===== config.mk =====
export PLATFORM = asap7
export DESIGN_NAME = pipe_ctrl_unit_flat
export DESIGN_NICKNAME = d
export VERILOG_FILES = /design/src/rtl/ctrl_pkg.sv /design/src/rtl/pipe_ctrl_unit_if.sv /design/src/rtl/ctrl_decoder.sv /design/src/rtl/pipe_ctrl_unit.sv /design/src/flat_wrapper.sv
export SDC_FILE = /design/constraint.sdc
export NUM_CORES = 1
export LEC_CHECK = 0
export BUFFER_PORTS_ARGS = -buffer_cell BUFx2_ASAP7_75t_R
export CORE_UTILIZATION = 48
export CORNER = TC
export DETAILED_ROUTE_END_ITERATION = 8
export MAX_ROUTING_LAYER = M5
export PLACE_DENSITY = 0.71
export SYNTH_ARGS = -nofsm -noshare
export SYNTH_HDL_FRONTEND = slang
export SYNTH_SLANG_ARGS = --single-unit
export TNS_END_PERCENT = 10

===== constraint.sdc =====
# times in ps, capacitances in fF
create_clock -name clk_i -period 640 [get_ports clk_i]
set_input_delay 96 -clock clk_i [delete_from_list [all_inputs] [get_ports clk_i]]
set_output_delay 96 -clock clk_i [all_outputs]
set_load 1 [all_outputs]

===== src/rtl/ctrl_pkg.sv =====
// Shared definitions for the pipeline control unit: opcodes, select encodings
// and the per-stage control bundles that peel off as an instruction advances.
package ctrl_pkg;

  localparam logic [6:0] OP_R   = 7'b0110011;
  localparam logic [6:0] OP_I   = 7'b0010011;
  localparam logic [6:0] OP_LW  = 7'b0000011;
  localparam logic [6:0] OP_SW  = 7'b0100011;
  localparam logic [6:0] OP_BEQ = 7'b1100011;
  localparam logic [6:0] OP_JAL = 7'b1101111;
  localparam logic [6:0] OP_LUI = 7'b0110111;

  typedef enum logic [1:0] {
    ALU_ADD = 2'b00,
    ALU_SUB = 2'b01,
    ALU_R   = 2'b10,
    ALU_I   = 2'b11
  } aluOpE;

  typedef enum logic [1:0] {
    WB_ALU = 2'b00,
    WB_MEM = 2'b01,
    WB_PC4 = 2'b10
  } wbSelE;

  typedef enum logic [1:0] {
    FWD_NONE = 2'b00,
    FWD_WB   = 2'b01,
    FWD_MEM  = 2'b10
  } fwdSelE;

  // Nested so each stage register keeps only the fields still needed downstream.
  typedef struct packed {
    logic  regWrite;
    wbSelE wbSel;
  } wbCtrlT;

  typedef struct packed {
    logic   memRead;
    logic   memWrite;
    wbCtrlT wb;
  } memCtrlT;

  typedef struct packed {
    aluOpE   aluOp;
    logic    aluSrc;
    memCtrlT mem;
  } exCtrlT;

  typedef struct packed {
    logic   branch;
    logic   jump;
    exCtrlT ex;
  } ctrlBundleT;

  // The nearer producer (MEM) carries the newer value, so it wins over WB.
  function automatic fwdSelE fwdSelect(input logic memHit, input logic wbHit);
    if (memHit)     return FWD_MEM;
    else if (wbHit) return FWD_WB;
    else            return FWD_NONE;
  endfunction

endpackage


===== src/rtl/pipe_ctrl_unit_if.sv =====
// Handshake between the ID-stage datapath and the control unit: decoded fields in,
// stall/flush/forwarding controls and per-stage control bundles out.
interface pipe_ctrl_unit_if #(
  parameter int RAW     = 5,
  parameter int ALUOP_W = 2
);
  logic [6:0]         op_i;
  logic [RAW-1:0]     rs1_i;
  logic [RAW-1:0]     rs2_i;
  logic [RAW-1:0]     rd_i;
  logic               eq_i;
  logic               mem_stall_i;

  logic               pc_write_o;
  logic               ifid_write_o;
  logic               ifid_flush_o;
  logic               id_jump_o;
  logic [ALUOP_W-1:0] ex_aluop_o;
  logic               ex_alusrc_o;
  logic [1:0]         fwd_a_o;
  logic [1:0]         fwd_b_o;
  logic               mem_read_o;
  logic               mem_write_o;
  logic               wb_regwrite_o;
  logic [1:0]         wb_sel_o;
  logic [RAW-1:0]     wb_rd_o;

  // Datapath side: supplies ID fields, consumes controls.
  modport master (
    output op_i, rs1_i, rs2_i, rd_i, eq_i, mem_stall_i,
    input  pc_write_o, ifid_write_o, ifid_flush_o, id_jump_o,
           ex_aluop_o, ex_alusrc_o, fwd_a_o, fwd_b_o,
           mem_read_o, mem_write_o, wb_regwrite_o, wb_sel_o, wb_rd_o
  );

  // Control-unit side.
  modport slave (
    input  op_i, rs1_i, rs2_i, rd_i, eq_i, mem_stall_i,
    output pc_write_o, ifid_write_o, ifid_flush_o, id_jump_o,
           ex_aluop_o, ex_alusrc_o, fwd_a_o, fwd_b_o,
           mem_read_o, mem_write_o, wb_regwrite_o, wb_sel_o, wb_rd_o
  );
endinterface


===== src/rtl/ctrl_decoder.sv =====
// ID-stage opcode decode into the control bundle plus source-register use flags.
module ctrl_decoder
  import ctrl_pkg::*;
#(
  parameter bit EXT_ISA = 1'b1
) (
  input  logic [6:0] op,
  output ctrlBundleT ctrl,
  output logic       usesRs1,
  output logic       usesRs2
);

  always_comb begin
    // NOTE: every output gets a default before the case, so no path can infer a latch.
    ctrl    = '0;
    usesRs1 = 1'b0;
    usesRs2 = 1'b0;
    case (op)
      OP_R: begin
        ctrl.ex.aluOp           = ALU_R;
        ctrl.ex.mem.wb.regWrite = 1'b1;
        usesRs1                 = 1'b1;
        usesRs2                 = 1'b1;
      end
      OP_I: begin
        ctrl.ex.aluOp           = ALU_I;
        ctrl.ex.aluSrc          = 1'b1;
        ctrl.ex.mem.wb.regWrite = 1'b1;
        usesRs1                 = 1'b1;
      end
      OP_LW: begin
        ctrl.ex.aluOp           = ALU_ADD;
        ctrl.ex.aluSrc          = 1'b1;
        ctrl.ex.mem.memRead     = 1'b1;
        ctrl.ex.mem.wb.regWrite = 1'b1;
        ctrl.ex.mem.wb.wbSel    = WB_MEM;
        usesRs1                 = 1'b1;
      end
      OP_SW: begin
        ctrl.ex.aluOp           = ALU_ADD;
        ctrl.ex.aluSrc          = 1'b1;
        ctrl.ex.mem.memWrite    = 1'b1;
        usesRs1                 = 1'b1;
        usesRs2                 = 1'b1;
      end
      OP_BEQ: begin
        ctrl.ex.aluOp           = ALU_SUB;
        ctrl.branch             = 1'b1;
        usesRs1                 = 1'b1;
        usesRs2                 = 1'b1;
      end
      OP_JAL: begin
        if (EXT_ISA) begin
          ctrl.jump               = 1'b1;
          ctrl.ex.mem.wb.regWrite = 1'b1;
          ctrl.ex.mem.wb.wbSel    = WB_PC4;
        end
      end
      OP_LUI: begin
        if (EXT_ISA) begin
          ctrl.ex.aluOp           = ALU_ADD;
          ctrl.ex.aluSrc          = 1'b1;
          ctrl.ex.mem.wb.regWrite = 1'b1;
        end
      end
      default: ;
    endcase
  end

endmodule


===== src/rtl/pipe_ctrl_unit.sv =====
// Pipelined control and hazard unit: decodes in ID, carries control through
// ID/EX, EX/MEM, MEM/WB, and produces stall, flush and EX forwarding selects.
module pipe_ctrl_unit
  import ctrl_pkg::*;
#(
  parameter int RAW     = 5,
  parameter int ALUOP_W = 2,
  parameter bit EXT_ISA = 1'b1
) (
  input  logic            clk_i,
  input  logic            rst_i,
  pipe_ctrl_unit_if.slave bus
);

  ctrlBundleT idCtrl;
  logic       usesRs1;
  logic       usesRs2;

  ctrl_decoder #(.EXT_ISA(EXT_ISA)) uDecoder (
    .op      (bus.op_i),
    .ctrl    (idCtrl),
    .usesRs1 (usesRs1),
    .usesRs2 (usesRs2)
  );

  exCtrlT         exCtrl;
  logic [RAW-1:0] exRd;
  logic [RAW-1:0] exRs1;
  logic [RAW-1:0] exRs2;
  memCtrlT        memCtrl;
  logic [RAW-1:0] memRd;
  wbCtrlT         wbCtrl;
  logic [RAW-1:0] wbRd;

  // A source is live only when the opcode reads it and it is not x0.
  logic rs1Live;
  logic rs2Live;
  logic exHitsSrc;
  logic memHitsSrc;
  logic loadUse;
  logic brHaz;
  logic stall;
  logic advance;

  assign rs1Live    = usesRs1 && (bus.rs1_i != '0);
  assign rs2Live    = usesRs2 && (bus.rs2_i != '0);
  assign exHitsSrc  = (rs1Live && (exRd  == bus.rs1_i)) || (rs2Live && (exRd  == bus.rs2_i));
  assign memHitsSrc = (rs1Live && (memRd == bus.rs1_i)) || (rs2Live && (memRd == bus.rs2_i));

  // beq compares in ID, so it must also wait for an ALU result still in EX and
  // for load data that has not yet left MEM.
  assign loadUse = exCtrl.mem.memRead && exHitsSrc;
  assign brHaz   = idCtrl.branch &&
                   ((exCtrl.mem.wb.regWrite && exHitsSrc) || (memCtrl.memRead && memHitsSrc));
  assign stall   = loadUse || brHaz;
  assign advance = !bus.mem_stall_i && !stall;

  assign bus.pc_write_o   = advance;
  assign bus.ifid_write_o = advance;
  assign bus.ifid_flush_o = advance && ((idCtrl.branch && bus.eq_i) || idCtrl.jump);
  assign bus.id_jump_o    = idCtrl.jump;

  always_ff @(posedge clk_i or posedge rst_i) begin
    if (rst_i) begin
      // NOTE: these are a handful of flops rather than a memory, so all get the async reset.
      exCtrl  <= '0;
      exRd    <= '0;
      exRs1   <= '0;
      exRs2   <= '0;
      memCtrl <= '0;
      memRd   <= '0;
      wbCtrl  <= '0;
      wbRd    <= '0;
    end else if (!bus.mem_stall_i) begin
      // NOTE: non-blocking, so each stage captures the pre-edge value of the stage before it.
      if (stall) begin
        exCtrl <= '0;
        exRd   <= '0;
        exRs1  <= '0;
        exRs2  <= '0;
      end else begin
        exCtrl <= idCtrl.ex;
        exRd   <= bus.rd_i;
        exRs1  <= bus.rs1_i;
        exRs2  <= bus.rs2_i;
      end
      memCtrl <= exCtrl.mem;
      memRd   <= exRd;
      wbCtrl  <= memCtrl.wb;
      wbRd    <= memRd;
    end
  end

  logic memWritesReg;
  logic wbWritesReg;

  assign memWritesReg = memCtrl.wb.regWrite && (memRd != '0);
  assign wbWritesReg  = wbCtrl.regWrite && (wbRd != '0);

  assign bus.fwd_a_o = fwdSelect(memWritesReg && (memRd == exRs1), wbWritesReg && (wbRd == exRs1));
  assign bus.fwd_b_o = fwdSelect(memWritesReg && (memRd == exRs2), wbWritesReg && (wbRd == exRs2));

  assign bus.ex_aluop_o    = ALUOP_W'(exCtrl.aluOp);
  assign bus.ex_alusrc_o   = exCtrl.aluSrc;
  assign bus.mem_read_o    = memCtrl.memRead;
  assign bus.mem_write_o   = memCtrl.memWrite;
  assign bus.wb_regwrite_o = wbCtrl.regWrite;
  assign bus.wb_sel_o      = wbCtrl.wbSel;
  assign bus.wb_rd_o       = wbRd;

endmodule


===== src/flat_wrapper.sv =====
// flat-port wrapper written by rule: the top's interface ports become plain ports
module pipe_ctrl_unit_flat import ctrl_pkg::*;
#(
  parameter int RAW     = 5,
  parameter int ALUOP_W = 2,
  parameter bit EXT_ISA = 1'b1
)
  (clk_i, rst_i, bus_op_i, bus_rs1_i, bus_rs2_i, bus_rd_i, bus_eq_i, bus_mem_stall_i, bus_pc_write_o, bus_ifid_write_o, bus_ifid_flush_o, bus_id_jump_o, bus_ex_aluop_o, bus_ex_alusrc_o, bus_fwd_a_o, bus_fwd_b_o, bus_mem_read_o, bus_mem_write_o, bus_wb_regwrite_o, bus_wb_sel_o, bus_wb_rd_o);
  pipe_ctrl_unit_if #(.RAW(RAW), .ALUOP_W(ALUOP_W)) bus_i ();
  input  logic clk_i;
  input  logic rst_i;
  input wire logic [$bits(bus_i.op_i)-1:0] bus_op_i;
  input wire logic [$bits(bus_i.rs1_i)-1:0] bus_rs1_i;
  input wire logic [$bits(bus_i.rs2_i)-1:0] bus_rs2_i;
  input wire logic [$bits(bus_i.rd_i)-1:0] bus_rd_i;
  input wire logic [$bits(bus_i.eq_i)-1:0] bus_eq_i;
  input wire logic [$bits(bus_i.mem_stall_i)-1:0] bus_mem_stall_i;
  output wire logic [$bits(bus_i.pc_write_o)-1:0] bus_pc_write_o;
  output wire logic [$bits(bus_i.ifid_write_o)-1:0] bus_ifid_write_o;
  output wire logic [$bits(bus_i.ifid_flush_o)-1:0] bus_ifid_flush_o;
  output wire logic [$bits(bus_i.id_jump_o)-1:0] bus_id_jump_o;
  output wire logic [$bits(bus_i.ex_aluop_o)-1:0] bus_ex_aluop_o;
  output wire logic [$bits(bus_i.ex_alusrc_o)-1:0] bus_ex_alusrc_o;
  output wire logic [$bits(bus_i.fwd_a_o)-1:0] bus_fwd_a_o;
  output wire logic [$bits(bus_i.fwd_b_o)-1:0] bus_fwd_b_o;
  output wire logic [$bits(bus_i.mem_read_o)-1:0] bus_mem_read_o;
  output wire logic [$bits(bus_i.mem_write_o)-1:0] bus_mem_write_o;
  output wire logic [$bits(bus_i.wb_regwrite_o)-1:0] bus_wb_regwrite_o;
  output wire logic [$bits(bus_i.wb_sel_o)-1:0] bus_wb_sel_o;
  output wire logic [$bits(bus_i.wb_rd_o)-1:0] bus_wb_rd_o;
  assign bus_i.op_i = bus_op_i;
  assign bus_i.rs1_i = bus_rs1_i;
  assign bus_i.rs2_i = bus_rs2_i;
  assign bus_i.rd_i = bus_rd_i;
  assign bus_i.eq_i = bus_eq_i;
  assign bus_i.mem_stall_i = bus_mem_stall_i;
  assign bus_pc_write_o = bus_i.pc_write_o;
  assign bus_ifid_write_o = bus_i.ifid_write_o;
  assign bus_ifid_flush_o = bus_i.ifid_flush_o;
  assign bus_id_jump_o = bus_i.id_jump_o;
  assign bus_ex_aluop_o = bus_i.ex_aluop_o;
  assign bus_ex_alusrc_o = bus_i.ex_alusrc_o;
  assign bus_fwd_a_o = bus_i.fwd_a_o;
  assign bus_fwd_b_o = bus_i.fwd_b_o;
  assign bus_mem_read_o = bus_i.mem_read_o;
  assign bus_mem_write_o = bus_i.mem_write_o;
  assign bus_wb_regwrite_o = bus_i.wb_regwrite_o;
  assign bus_wb_sel_o = bus_i.wb_sel_o;
  assign bus_wb_rd_o = bus_i.wb_rd_o;
  pipe_ctrl_unit #(.RAW(RAW), .ALUOP_W(ALUOP_W), .EXT_ISA(EXT_ISA)) u_core (.clk_i(clk_i), .rst_i(rst_i), .bus(bus_i));
endmodule

After elaboration in Yosys (flattened, before gate mapping)
Index checks and enable logic that the tools add are counted.
{ "word_totals": {"register_bits": 41} }
{ "classes": {"eq_ne": 15, "mux": 18, "n_reduce_logical": 34} }
{ "ops": {"columns": ["op", "n"], "rows": [
  ["5-bit equality test", 8],
  ["7-bit by 6-bit equality test with 1-bit output, second input constant", 3],
  ["5-bit nonzero test", 4],
  ["1-bit logical AND", 19],
  ["5-bit 2-to-1 mux", 3],
  ["7-bit equality test, second input constant", 2],
  ["1-bit 2-to-1 mux", 10],
  ["5-bit OR reduction", 2],
  ["8-bit 2-to-1 mux", 1],
  ["7-bit by 2-bit equality test with 1-bit output, second input constant", 1],
  ["7-bit by 5-bit equality test with 1-bit output, second input constant", 1],
  ["2-bit one-hot mux with 3 select lines", 1],
  ["1-bit logical OR", 5],
  ["2-bit 2-to-1 mux", 2],
  ["2-bit one-hot mux with 2 select lines", 1],
  ["4-bit OR reduction", 1],
  ["3-bit OR reduction", 1],
  ["1-bit logical NOT", 2]
]} }

Logic depth before layout (Yosys ltp)
{ "depth": {"depth_word": 13, "mapped_depth": 8} }

Modules after synthesis
A second synthesis with hierarchy kept.
{ "hier_totals": {"hier_cells": 260, "area_unflattened_um2": 38.345} }
{ "modules_own_cells": {"columns": ["mod", "instances", "cells_per_inst", "area_each_um2", "seq_area_each_um2"], "rows": [
  ["pipe_ctrl_unit", 1, 232, 35.342, 15.542],
  ["ctrl_decoder", 1, 28, 3.003, 0.000]
]} }

Least setup slack after synthesis
Ideal clock, no wire load.
{ "synth_path": {"kind": "input port to output port", "from": "input port bus_op_i[6]", "to": "output port bus_pc_write_o", "arrival_ps": 314.6, "path_slack_ps": 229.4, "cell_stages": 8, "n_path_buf": 3, "cell_sequence": "BUFx6f > INVx3 > OR3x1 > OR5x1 > OA33x2 > BUFx6f > AND3x1 > BUFx2"} }
{ "synth_between": {"elab_chain_cells": 12} }
{ "synth_rtl": {"columns": ["element", "line_no", "source"], "rows": [
  ["start: declaration", "flat_wrapper.sv:12", "input wire logic [$bits(bus_i.op_i)-1:0] bus_op_i;"],
  ["7-bit equality test, or another cell as far along", "ctrl_decoder.sv:18", "case (op)"],
  ["5-bit OR reduction (no line) or 3-bit OR reduction (tied branches)", null, null],
  ["1-bit 2-to-1 mux", "ctrl_decoder.sv:18", null],
  ["1-bit logical AND (on tied branches)", "pipe_ctrl_unit.sv:45, pipe_ctrl_unit.sv:46", null],
  ["1-bit logical AND (on tied branches)", "pipe_ctrl_unit.sv:47, pipe_ctrl_unit.sv:48", null],
  ["1-bit logical OR (on tied branches)", "pipe_ctrl_unit.sv:47, pipe_ctrl_unit.sv:48", null],
  ["1-bit logical AND", "pipe_ctrl_unit.sv:54", "((exCtrl.mem.wb.regWrite && exHitsSrc) || (memCtrl.memRead && memHitsSrc));"],
  ["1-bit logical OR", "pipe_ctrl_unit.sv:54", null],
  ["1-bit logical AND", "pipe_ctrl_unit.sv:53", "assign brHaz = idCtrl.branch &&"],
  ["1-bit logical OR (*)", "pipe_ctrl_unit.sv:55", "assign stall = loadUse || brHaz;"],
  ["1-bit logical NOT (*)", "pipe_ctrl_unit.sv:56", "assign advance = !bus.mem_stall_i && !stall;"],
  ["1-bit logical AND (*)", "pipe_ctrl_unit.sv:56", null],
  ["end: declaration", "flat_wrapper.sv:18", "output wire logic [$bits(bus_i.pc_write_o)-1:0] bus_pc_write_o;"]
]} }
Mark *: on every way between the ends. The rest lies on a longest branch, timed or not.

Worst setup path after layout
{ "layout_path": {"from": "register u_core.exRd[3]", "to": "output port bus_pc_write_o"} }
{ "layout_between": {"elab_chain_cells": 9} }
{ "layout_rtl": {"columns": ["element", "line_no", "source"], "rows": [
  ["start: declaration", "pipe_ctrl_unit.sv:27", "logic [RAW-1:0] exRd;"],
  ["start signal: assignment", "pipe_ctrl_unit.sv:83", "exRd <= bus.rd_i;"],
  ["5-bit equality test", "pipe_ctrl_unit.sv:47", "assign exHitsSrc = (rs1Live && (exRd == bus.rs1_i)) || (rs2Live && (exRd == bus.rs2_i));"],
  ["1-bit logical AND", "pipe_ctrl_unit.sv:47", null],
  ["1-bit logical OR (*)", "pipe_ctrl_unit.sv:47", null],
  ["1-bit logical AND", "pipe_ctrl_unit.sv:54", null],
  ["1-bit logical OR", "pipe_ctrl_unit.sv:54", null],
  ["1-bit logical AND", "pipe_ctrl_unit.sv:53", null],
  ["1-bit logical OR (*)", "pipe_ctrl_unit.sv:55", null],
  ["1-bit logical NOT (*)", "pipe_ctrl_unit.sv:56", null],
  ["1-bit logical AND (*)", "pipe_ctrl_unit.sv:56", null]
]} }
Marks and branches as above.

==> metrics.txt <==
Syn Area/Cell 0.139 µm²; max cap viols 0; detailed placement HPWL ~520 µm; Antenna Cells 0; RSZ-0062 raised after global routing false; first-pass GRT wire length 1150 µm; Layout Area Growth over Synthesis 15.3%; shortest period the worst path allows 462 ps; final antenna-violating net count 0; Final GP Congestion just under 0.6; global route overflow 0; number of nets in the layout 370; vias in the first global route 2,459; vias between 2,000 and 2,500; M2 WL around 270 µm; final slew viol count 0; DRC viols 0; post-synthesis register bit count 39; DIE HEIGHT 10.9 µm; Post-CTS Setup Inserts 0; largest net degree at the start of global routing 59; root buffer cell BUFx2; PwrDens about 3800 nW/µm²; Core Rows 32; Slew headroom a little under three fifths; via/cell ratio about 6.0; Worst setup SP type flip-flop; Clock Sinks 39; Yosys cell types 32; H-tree depth 2; total track usage under 10%; Multi-input gate area 19.1 µm²; clock slew at reported path FFs 38 ps; final setup fails 0; Final TNS setup 0 ps; Crit. End Element output port; CP max FO 23; Achievable Freq between 2 and 2.5 GHz; M4 wire len 43 µm; CTS max path bufs 2; CP Class flip-flop to output port; # fillers 430; run status finished clean; WHS between 60 and 70 ps; Hold Fails Final Rpt 0; chip width between 10 and 15 µm; drt wl/cell about 1.7 µm; M3 Routed Length between 300 and 400 µm; full die area between 100 and 150 µm²; Top Layer Used M5; sequential share of the synthesized area between 30% and 40%; Synthesis Warnings 1; Leak about 28 nW; Hold Crit Class flip-flop to flip-flop; Final Cycle Share approximately 72%; Core Area 76.5 µm²; clock skew ~6.5 ps; Synth Cell Area about 38 µm²; Sequential Area ~15 µm²; crit path DAT about 370 ps; total CTS buffers 5; Crit path required time about 540 ps; share of layout cells above drive strength 1 40.3%; I/O Buffers 46; IO Count between 40 and 50; WL final 684 µm; TritonCTS clock tree done; Slew @ Worst Pin roughly 140 ps; Post-CTS Resized 0; Starting Density 49.8%; worst setup margin ~180 ps; worst vdd rail ir drop around 1.2 mV; cts hold-fix bufs 0; DR iter-0 viols between 70 and 80; DP Worst Slack 202 ps; Worst-Skew Late Latency 55 ps; Gate Count Post-Synth around 280; drt first pass iters 3
[layer usage]
metal	vias to the layer above	global-route usage [%]
M1	1008	-
M2	1338	16.2
M3	103	15.7
M4	17	2.41
M5	0	1.53
M6	0	-
M7	-	-
[state kept, by name, indices dropped and copies added, names as in the netlist]
register	flops
u_core.exRs2	5
u_core.memRd	5
u_core.exCtrl	4
u_core.bus.wb_rd_o	5
u_core.memCtrl	3
u_core.bus.mem_write_o	1
u_core.exRd	5
u_core.exRs1	5
u_core.bus.ex_aluop_o	2
u_core.bus.ex_alusrc_o	1
u_core.bus.wb_sel_o	2
u_core.bus.wb_regwrite_o	1
[final cells by class]
cell class,count,area share [%]
tie cells,39,3.88
well taps,64,4.25
clock inverters,1,0.166
clock buffers,7,1.69
multi-input cells,164,43.5
repair buffers,48,8.03
flip-flops and latches,39,33.7
inverters,47,4.78
[Yosys cell counts (all sizes together)]
library cell  instances  area [µm²]
AND2                 16        1.40
AND3                  5       0.437
AND4                  6       0.627
AND5                  1       0.117
AO21                  4       0.350
AO22                  3       0.394
AO221                 1       0.160
AO32                 19        2.22
AOI21                 1       0.117
AOI211                1       0.175
BUF                  24        2.06
DFFASRHQN            39        14.8
INV                  47        2.10
NAND2                20        1.81
NOR2                  6       0.525
NOR3                  2       0.321
OA21                 19        1.94
OA33                  1       0.146
OR2                   1      0.0875
OR3                   5       0.452
OR4                   5       0.510
OR5                   8       0.933
TIEHI                 1      0.0437
XNOR2                34        5.45
XOR2                  6       0.962
[power by group]
group          internal [W]  switching [W]  leakage, nW
Clock             0.0000204      0.0000242        0.964
Sequential        0.0000612     0.00000956         6.66
Combinational     0.0000308      0.0000199         20.2
[stage by stage]
| stage | area, µm² | total power (W) | utilization [%] | std cells |
|---|---|---|---|---|
| after floorplan | 39.8 | 0.000115 | - | 313 |
| after global placement | 43.1 | 0.000123 | 56.3 | 401 |
| after global routing | 43.9 | 0.000172 | 57.4 | 409 |
| after detailed placement | 43.1 | 0.000124 | 56.3 | 401 |
| after CTS | 43.9 | 0.000167 | 57.4 | 409 |
| final | 43.9 | 0.000166 | 57.4 | 409 |
[layout by cell type, fill, tap and decap left out, drive strengths merged]
| cell type | count |
|---|---|
| NOR3 | 2 |
| OR5 | 8 |
| AO32 | 19 |
| AND4 | 6 |
| NOR2 | 6 |
| OA33 | 1 |
| NAND2 | 20 |
| BUF | 55 |
| AOI21 | 1 |
| OR4 | 5 |
| AOI211 | 1 |
| TIEHI | 39 |
| DFFASRHQN | 39 |
| INV | 48 |
| AO21 | 4 |
| AND3 | 5 |
| AO22 | 3 |
| OR3 | 5 |
| AND5 | 1 |
| XOR2 | 6 |
| OR2 | 1 |
| XNOR2 | 34 |
| AO221 | 1 |
| OA21 | 19 |
| AND2 | 16 |
[path summary, 6_finish.rpt]
check | to | slack, ps | start | cells after the start
max | bus_pc_write_o | 178 | u_core.exRd[3] | 6
min | u_core.bus.ex_aluop_o[1] | 65 | u_core.bus.ex_aluop_o[1] | 2
max reg2reg | u_core.exRd[4] | 336 | u_core.exRd[3] | 5
min reg2reg | u_core.bus.ex_aluop_o[1] | 65 | u_core.bus.ex_aluop_o[1] | 2
max in group asynchronous | u_core.exRs1[1] | 530 | rst_i | 3
min in group asynchronous | u_core.exCtrl[2] | 74 | rst_i | 3
[critical path, stage by stage (launching register included)]
cell         delay [ps]
DFFASRHQNx1          77
XNOR2x2              42
OR4x1                37
OR4x1                37
AO221x2              62
AND3x1               31
BUFx2                21
[cell families (layout without fill, tap and decap cells)]
kind of cell | Yosys count | in the layout | synth area share [%]
AND/OR/NAND/NOR | 75 | 75 | 18.9
flip-flops | 39 | 39 | 38.8
XOR/XNOR | 40 | 40 | 16.8
other | 1 | 39 | 0.115
buffers and inverters | 71 | 103 | 10.9
AO/OA/AOI/OAI | 49 | 49 | 14.4
(Power assumes the default switching activity.)
